**src/rtl/mux_arbiter_4.sv**
```systemverilog
// Four-requester round-robin arbiter with a registered output stage.
// Payload of the winner is captured one cycle after acceptance and held until downstream takes it.

module mux_4 #(
    parameter int width = 32
) (
    input  logic [1:0]       sel,
    input  logic [width-1:0] d0,
    input  logic [width-1:0] d1,
    input  logic [width-1:0] d2,
    input  logic [width-1:0] d3,
    output logic [width-1:0] y
);

    // Plain 4:1 payload selector
    always_comb begin
        y = d0;
        case (sel)
            2'd0:    y = d0;
            2'd1:    y = d1;
            2'd2:    y = d2;
            2'd3:    y = d3;
            default: y = d0;
        endcase
    end

endmodule

module mux_arbiter_4 #(
    parameter int width = 32
) (
    input  logic             clk,
    input  logic             reset_n,
    input  logic [3:0]       req,
    input  logic [width-1:0] data_0,
    input  logic [width-1:0] data_1,
    input  logic [width-1:0] data_2,
    input  logic [width-1:0] data_3,
    output logic [3:0]       req_ready,
    output logic [width-1:0] data_out,
    output logic             out_valid,
    input  logic             out_ready,
    output logic [1:0]       select,
    output logic [3:0]       grant
);

    typedef enum logic {
        IDLE = 1'b0,
        HOLD = 1'b1
    } state_t;

    state_t           r_state;
    state_t           w_state_next;
    logic [1:0]       r_ptr;
    logic [1:0]       r_sel;
    logic [3:0]       r_grant;
    logic [width-1:0] r_data;
    logic [1:0]       w_win;
    logic [3:0]       w_win_onehot;
    logic             w_load;
    logic [width-1:0] w_mux_data;

    // First set request bit searching upward from the pointer, wrapping mod 4.
    // Walking k downward leaves the lowest offset as the final assignment.
    function automatic logic [1:0] pick_winner(input logic [3:0] rq, input logic [1:0] p);
        logic [1:0] idx;
        pick_winner = p;
        for (int k = 3; k >= 0; k--) begin
            idx = p + k[1:0];
            if (rq[idx]) begin
                pick_winner = idx;
            end
        end
    endfunction

    assign w_win        = pick_winner(req, r_ptr);
    assign w_win_onehot = 4'b0001 << w_win;
    assign w_load       = reset_n && (req != 4'b0000) && ((r_state == IDLE) || out_ready);

    mux_4 #(.width(width)) u_mux_4 (
        .sel (w_win),
        .d0  (data_0),
        .d1  (data_1),
        .d2  (data_2),
        .d3  (data_3),
        .y   (w_mux_data)
    );

    // Next-state and accept strobe
    always_comb begin
        w_state_next = r_state;
        if (w_load) begin
            req_ready = w_win_onehot;
        end else begin
            req_ready = 4'b0000;
        end
        case (r_state)
            IDLE: begin
                if (w_load) begin
                    w_state_next = HOLD;
                end else begin
                    w_state_next = IDLE;
                end
            end
            HOLD: begin
                if (w_load) begin
                    w_state_next = HOLD;
                end else if (out_ready) begin
                    w_state_next = IDLE;
                end else begin
                    w_state_next = HOLD;
                end
            end
            default: w_state_next = IDLE;
        endcase
    end

    // FSM state register
    always_ff @(posedge clk) begin
        if (!reset_n) begin
            r_state <= IDLE;
        end else begin
            r_state <= w_state_next;
        end
    end

    // Output stage and priority pointer; the pointer moves only on a load
    always_ff @(posedge clk) begin
        if (!reset_n) begin
            r_data  <= '0;
            r_sel   <= 2'd0;
            r_grant <= 4'b0000;
            r_ptr   <= 2'd0;
        end else if (w_load) begin
            r_data  <= w_mux_data;
            r_sel   <= w_win;
            r_grant <= w_win_onehot;
            r_ptr   <= w_win + 2'd1;
        end else if ((r_state == HOLD) && out_ready) begin
            r_grant <= 4'b0000;
        end
    end

    assign data_out  = r_data;
    assign select    = r_sel;
    assign grant     = r_grant;
    assign out_valid = (r_state == HOLD);

endmodule

```
**config.mk**
```make
export PLATFORM = ihp-sg13g2
export DESIGN_NAME = mux_arbiter_4
export DESIGN_NICKNAME = d
export VERILOG_FILES = /design/src/rtl/mux_arbiter_4.sv
export SDC_FILE = /design/constraint.sdc
export NUM_CORES = 1
export LEC_CHECK = 0
export BUFFER_PORTS_ARGS = -buffer_cell sg13g2_buf_2
export CAP_MARGIN = 40
export CORE_MARGIN = 22
export CORE_UTILIZATION = 35
export DETAILED_ROUTE_END_ITERATION = 6
export PLACE_DENSITY = 0.66
export SYNTH_ARGS = -nofsm -noshare
export SYNTH_HDL_FRONTEND = slang
export SYNTH_HIERARCHICAL = 1
export SYNTH_SLANG_ARGS = --single-unit
```
**constraint.sdc**
```tcl
create_clock -name clk -period 1.6 [get_ports clk]
set_input_delay 0.24 -clock clk [delete_from_list [all_inputs] [get_ports clk]]
set_output_delay 0.24 -clock clk [all_outputs]
set_load 0.02 [all_outputs]
```
==> results of run 1 <==
[cells by family (layout without fill, tap and decap cells)]
group,Yosys count,after routing,share of synthesized area
AO/OA/AOI/OAI,43,43,0.0796
XOR/XNOR,1,1,0.00290
multiplexers,32,32,0.243
other,1,41,0.00145
flip-flops,41,41,0.401
buffers and inverters,60,271,0.154
AND/OR/NAND/NOR,67,67,0.118
[through the flow]
| step | cell area [um^2] | util | instances | hold slack [ns] |
|---|---|---|---|---|
| finish | 6970 | 0.498 | 496 | 0.237 |
| global route | 6970 | 0.498 | 496 | 0.224 |
| CTS | 6970 | 0.498 | 496 | 0.227 |
| detailed placement | 6780 | 0.484 | 477 | 0.279 |
| global placement | 6780 | 0.484 | 477 | 0.276 |
| floorplan | 5300 | - | 285 | 0.286 |
[routing by layer]
metal,vias up,GRT usage
Metal3,39,0.103
Metal1,1392,-
Metal4,2,0
Metal5,-,0
Metal2,1111,0.184
[cell usage after synthesis (all sizes together)]
library cell	instances
nand3	40
nand2	8
o21ai	35
nand2b	9
tiehi	1
dfrbpq	41
nor2b	2
buf	22
nor2	6
or4	1
nand3b	1
inv	38
xnor2	1
a21oi	4
a22oi	3
a21o	1
mux4	32
[state kept, by name (all words and copies together), names as in the netlist]
name	flops
grant	4
out_valid	1
data_out	32
r_ptr	2
select	2
[power by group]
| group | internal (W) | total, W | switching, W |
|---|---|---|---|
| logic | 0.000827 | 0.00143 | 0.000601 |
| clock network | 0.000220 | 0.000463 | 0.000243 |
| registers | 0.00165 | 0.00172 | 0.0000683 |
| total | 0.00270 | 0.00361 | 0.000912 |
[worst paths after layout]
| check | startpoint | end | slack, ns |
|---|---|---|---|
| max reg2reg | r_ptr[0] | data_out[6] | 0.20 |
| min | reset_n | data_out[18] | 0.24 |
| max | r_ptr[0] | req_ready[1] | 0.14 |
| min reg2reg | data_out[18] | data_out[18] | 0.29 |
[cell type report]
type                       instances  area (um^2)
timing repair buffer             217         2050
fill                             831         7030
inverter                          38          220
tie                               41          298
sequential                        41         2010
clock buffer                       9          131
clock inverter                     7         38.1
multi-input combinational        143         2220
[worst register-to-register path, stage by stage (launching register included)]
cell and delay (ns):
dfrbpq_1 0.21, nand2b_1 0.11, nand3_1 0.09, a22oi_1 0.22, buf_8 0.16, buf_2 0.14, mux4_1 0.25, inv_1 0.04
o21ai_1 0.06
==> out/metrics.cfg, run 1 <==
[floorplanning]
die_height_um=164
die_w_um=164
dieArea_um2=26800
io_pins=178
core_area_um2=14000
std_cell_rows=31
initial_core_util=0.358
tapCellCount=0

[timing]
slew_headroom=0.905
period_minus_slack_ns=1.46
hold_viol_final=0
setup_violations=0
fmax_mhz=685
worst_slew_pin_slew_ns=0.239
finClkSkew_ns=0.00608
timing.final.crit_share=0.912
setup-tns-final_ns=0
maxSlewViolCount=0
rsz0062_at_grt=no
drv_fanout=0
finalWorstSetupSlack_ns=0.140

[clocking]
cts_setup_buffers=3
hold_buffers=0
htree_levels=3
clock-sinks=41
cts_root_buf=buf_4
clock_latency_ns=0.23
cts_resized=0
clockBufferDepth=2
cts_tree=built
clk_pin_slew_ns=0.04
cts_buffers=9

[route]
dr.pass1.iters=4
vias_per_cell=5.13
drtIter0Drc=97
wl_per_cell_um=27.9
drtAntennaViolNets=0
metal3_length_mm=5.68
vias=2544
metal2_length_mm=8.00
dr_wl_metal4_um=153
wl_mm=13.8
drc=0

[worst_setup_path]
arrival_ns=1.22
cp_top_family=simple AND/OR/NAND/NOR gates
cpMaxStageDelayCell=a22oi_1
critPathBufInv=2
worstPathCellList=nand2b_1 > nand3_1 > a22oi_1 > nand3b_1 > inv_1 > buf_2
required_ns=1.36
end_kind=primary output
r2r_cells=8
cp_slowest_stage_delay_ns=0.22
start_kind=flip-flop
crit_path_max_fanout=5
worstSetupPathDepth=6
path_class=flip-flop to primary output

[synth]
synth_top_area_share=0.401
synth_area_per_cell_um2=20.5
ys_seq_elements=41
yosysWarnings=4
synth_area_leaders=dfrbpq_1 (40%), mux4_1 (24%), nand3_1 (7.2%)
yosysUniqueCellTypes=21
ys_seq_area_frac=0.401
synthCells=245
syn_area_um2=5010
yosysTopAreaCell=dfrbpq_1

[global_route]
grt_max_degree=9
first_global_vias=2801
grt_first_pass_wirelength_mm=20.2
grt_overflow=0
grtUsageTotal=0.0694
antenna_found_initial=0

[cells_and_area]
nNetsFinal=626
mostFrequentLayoutCells=buf_2 (183), inv_1 (44), dfrbpq_1 (41), tiehi (41), nand3_1 (40)
final_common_cell=buf_2
drive_above_1_share=0.409
area_growth_pct=39.1
n_antenna_cell=0

[placed_design]
io_buffers=177
dp_hpwl_mm=12.1
finalWeightedCongestion=0.599
dp_slack_ns=0.101

[job]
cap_violations=0

[power_and_ir_drop]
finalPower_w=0.00361
ir_drop_mv=4.21
leakagePower_nw=481
p_per_area_nw_per_um2=518

[hold_path]
hold_class=input pin to flip-flop
hold_depth=3

[run_status]
outcome=complete, no violations

(Power assumes the default switching activity.)
==> run 2: changes to the inputs <==
==> constraint.sdc (replaced) <==
create_clock -name clk -period 1.8 [get_ports clk]
set_input_delay 0.27 -clock clk [delete_from_list [all_inputs] [get_ports clk]]
set_output_delay 0.27 -clock clk [all_outputs]
set_load 0.02 [all_outputs]
==> out/metrics.cfg, run 2 (synthesized netlist as in run 1, its figures left out) <==
[clocking]
clockBufferDepth=2
clk_pin_slew_ns=0.05
cts_tree=built
cts_root_buf=buf_4
clock_latency_ns=0.23
cts_buffers=9
cts_resized=0
htree_levels=3
clock-sinks=41
cts_setup_buffers=0
hold_buffers=0

[run_status]
outcome=complete, no violations

[worst_setup_path]
path_class=flip-flop to primary output
required_ns=1.53
worstPathCellList=nand2b_1 > a21o_1 > a22oi_1 > buf_1 > nor2_1 > buf_2
cp_slowest_stage_delay_ns=0.31
cpMaxStageDelayCell=a22oi_1
start_kind=flip-flop
crit_path_max_fanout=7
cp_top_family=compound AO/OA/AOI/OAI gates
critPathBufInv=2
arrival_ns=1.37
end_kind=primary output

[cells_and_area]
final_area_um2=6870
fillers=863
area_growth_pct=37.1
nNetsFinal=618
drive_above_1_share=0.410
mostFrequentLayoutCells=buf_2 (181), inv_1 (44), dfrbpq_1 (41), tiehi (41), nand3_1 (40)
n_antenna_cell=0
largest_reg_flops=32
final_common_cell=buf_2

[floorplanning]
die_w_um=164
dieArea_um2=26800
initial_core_util=0.358
io_pins=178
tapCellCount=0
core_area_um2=14000
die_height_um=164
std_cell_rows=31

[route]
drtAntennaViolNets=0
vias_per_cell=5.20
wl_mm=14.3
vias=2536
drtIter0Drc=103
wl_per_cell_um=29.3
drc=0
dr.pass1.iters=4

[timing]
fmax_mhz=611
slew_headroom=0.843
setup-tns-final_ns=0
finClkSkew_ns=0.00513
maxSlewViolCount=0
timing.final.crit_share=0.909
hold_viol_final=0
drv_fanout=0
rsz0062_at_grt=no
hold_slack_ns=0.260
period_minus_slack_ns=1.64
worst_slew_pin_slew_ns=0.395
setup_violations=0

[placed_design]
dp_hpwl_mm=12.4
io_buffers=177
finalWeightedCongestion=0.592
dpl-instance-area_um2=6710

[global_route]
grt_max_degree=9
grtUsageTotal=0.0727
grt_overflow=0
grt_first_pass_wirelength_mm=21.1
first_global_vias=2852
antenna_found_initial=0

[job]
cap_violations=0

[power_and_ir_drop]
ir_drop_mv=6.18
leakagePower_nw=480
p_per_area_nw_per_um2=464

[hold_path]
hold_class=input pin to flip-flop

==> run 2: cell types whose count changed in the layout (fill, tap and decap cells not counted), sizes merged <==
cell / before / now
buf: 226 / 218
==> run 2: worst reg2reg max path, stage by stage, from the launching register on <==
cell and delay, ns:
dfrbpq_1 0.22, nand2b_1 0.10, nand3_1 0.11, a22oi_1 0.28
buf_8 0.17, buf_2 0.14, mux4_1 0.24, inv_1 0.05
o21ai_1 0.06
==> run 2: path summary, 6_finish.rpt <==
check	start	to	slack (ns)	cells past startpoint
hold reg to reg	data_out[17]	data_out[17]	0.29	2
setup / recovery	r_ptr[1]	req_ready[0]	0.16	6
setup reg to reg	r_ptr[0]	data_out[0]	0.31	8
hold / removal	reset_n	r_ptr[0]	0.26	3
==> run 2: where the power goes <==
part	switching, W	internal [W]	total, W
clock network	0.000223	0.000195	0.000418
logic	0.000532	0.000710	0.00124
registers	0.0000612	0.00147	0.00153
==> run 2: layout make-up <==
class / count / area (um^2) / share of cell area
Clock buffer: 9 / 131 / 0.0190
Multi-Input combinational cell: 143 / 2220 / 0.324
Timing Repair Buffer: 209 / 1960 / 0.285
Tie cell: 41 / 298 / 0.0433
Sequential cell: 41 / 2010 / 0.292
Clock inverter: 7 / 38.1 / 0.00554
Inverter: 38 / 220 / 0.0319
==> run 2: metrics by stage <==
step                setup WS, ns  cells  utilization  total power [W]
floorplan                  0.597    285            -          0.00249
global placement           0.241    472        0.479          0.00277
detailed placement         0.175    472        0.479          0.00280
CTS                        0.155    488        0.491          0.00323
global route              0.0606    488        0.491          0.00335
finish                     0.164    488        0.491          0.00319
==> run 2: per-layer routing <==
metal | track usage | wire length [um] | vias up | part of all wire
Metal5 | 0 | 0 | - | 0
Metal4 | 0.00242 | 198 | 0 | 0.014
Metal3 | 0.107 | 5830 | 35 | 0.41
Metal2 | 0.192 | 8280 | 1124 | 0.58
Metal1 | - | - | 1377 | -
==> run 3: changes to the inputs <==
==> constraint.sdc (replaced) <==
create_clock -name clk -period 1.8 [get_ports clk]
set_input_delay 0.36 -clock clk [delete_from_list [all_inputs] [get_ports clk]]
set_output_delay 0.36 -clock clk [all_outputs]
set_load 0.02 [all_outputs]
==> out/metrics.cfg, run 3 (synthesized netlist as in run 1, its figures left out) <==
[run_status]
outcome=complete, no violations

[clocking]
cts_root_buf=buf_4
htree_levels=3
cts_resized=0
clock_latency_ns=0.23
cts_tree=built
clock-sinks=41
hold_buffers=0
clockBufferDepth=2
cts_buffers=9
clk_pin_slew_ns=0.04
cts_setup_buffers=0

[timing]
rsz0062_at_grt=no
setup_violations=0
fmax_mhz=598
timing.final.crit_share=0.928
worst_slew_pin_slew_ns=0.351
maxSlewViolCount=0
drv_fanout=0
hold_viol_final=0
finClkSkew_ns=0.00325
slew_headroom=0.860
period_minus_slack_ns=1.67
setup-tns-final_ns=0

[power_and_ir_drop]
switching_power_w=0.000807
p_int_w=0.00235
leakagePower_nw=481
pwr-share-seq=0.483
ir_drop_mv=6.62
finalPower_w=0.00316
swShare=0.255
p_per_area_nw_per_um2=461
clkPwrFrac=0.131
power_frac_comb=0.386

[floorplanning]
core_area_um2=14000
tapCellCount=0
initial_core_util=0.358
io_pins=178
std_cell_rows=31
die_height_um=164
die_w_um=164
dieArea_um2=26800

[global_route]
metal3_usage=0.105
top_usage_layer=Metal2
grt_overflow=0
use_metal4=0
grtUsageTotal=0.0710
grt_max_degree=9
grt_util_metal2=0.190
first_global_vias=2828
antenna_found_initial=0
grt_first_pass_wirelength_mm=20.4

[route]
dr.pass1.iters=4
vias=2576
metal2_length_mm=7.96
metal3_length_mm=5.82
wl_mm=14.0
drc=0
vias_per_cell=5.24
wl_per_cell_um=28.5
dr_wl_metal4_um=226
drtAntennaViolNets=0
drtIter0Drc=94

[placed_design]
finalWeightedCongestion=0.598
io_buffers=177
dp_hpwl_mm=12.2

[worst_setup_path]
critPathBufInv=3
end_kind=primary output
crit_path_max_fanout=5
required_ns=1.44
arrival_ns=1.31
worstSetupPathDepth=7
cpMaxStageDelayCell=nand3_1
startpoint=req[0]
r2r-start=r_ptr[0]
critPathCapture=req_ready[2]
cp_top_family=simple AND/OR/NAND/NOR gates
r2r_cells=8
r2r_end=data_out[23]
start_kind=input pin
worstPathCellList=buf_2 > or4_1 > nand3_1 > inv_8 > nand2b_1 > nor2_1 > buf_2
r2r_slack_ns=0.35
path_class=input pin to primary output
cpMostUsedCell=buf_2
cp_slowest_stage_delay_ns=0.32

[cells_and_area]
final_common_cell=buf_2
nNetsFinal=622
largest_reg_flops=32
n_antenna_cell=0
mostFrequentLayoutCells=buf_2 (182), inv_1 (44), dfrbpq_1 (41), tiehi (41), nand3_1 (40)
area_growth_pct=36.8
drive_above_1_share=0.400

[job]
cap_violations=0

[hold_path]
hold_class=flip-flop to flip-flop

==> run 3: worst min path at each step <==
stage | startpoint | to | slack [ns] | cells after the start
after floorplan | r_ptr[0] | r_ptr[0] | 0.29 | 2
after global placement | data_out[3] | data_out[3] | 0.28 | 2
after detailed placement | data_out[18] | data_out[18] | 0.28 | 2
after CTS | data_out[13] | data_out[13] | 0.29 | 2
after global routing | data_out[1] | data_out[1] | 0.31 | 2
final | data_out[13] | data_out[13] | 0.29 | 2
==> run 3: power groups by stage <==
stage	Combinational, W	Sequential, W	Clock [W]
final	0.00122	0.00153	0.000414
after global routing	0.00132	0.00154	0.000470
after global placement	0.00122	0.00154	0
after floorplan	0.000865	0.00163	0
after detailed placement	0.00124	0.00155	0
after CTS	0.00124	0.00153	0.000433
==> run 3: area by class of cell <==
| type | instances | area (um^2) |
|---|---|---|
| inverter | 38 | 220 |
| tie | 41 | 298 |
| sequential | 41 | 2010 |
| multi-input combinational | 143 | 2220 |
| fill | 854 | 7150 |
| timing repair buffer | 213 | 1940 |
| clock buffer | 9 | 131 |
| clock inverter | 7 | 38.1 |
==> run 3: worst register-to-register path, stage by stage, from the launching register on <==
cell and delay, ns:
dfrbpq_1 0.21, nand2b_1 0.09, nand3_1 0.11, a22oi_1 0.20, buf_4 0.20, buf_1 0.17, mux4_1 0.26, inv_1 0.04
o21ai_1 0.06
==> run 3: metal layers <==
| metal | share of wire | vias up |
|---|---|---|
| Metal1 | - | 1390 |
| Metal2 | 0.57 | 1142 |
| Metal3 | 0.41 | 42 |
| Metal4 | 0.016 | 2 |
| Metal5 | 0.00071 | - |
==> run 3: per-stage QoR <==
step,setup WS [ns],hold slack [ns],area [um^2],instances,util
4_1_cts,0.0904,0.293,6860,492,0.490
6_report,0.129,0.289,6860,492,0.490
2_1_floorplan,0.449,0.286,5300,285,-
3_5_place_dp,0.0799,0.281,6690,476,0.478
5_1_grt,0.0121,0.312,6860,492,0.490
3_3_place_gp,0.112,0.276,6680,475,0.477
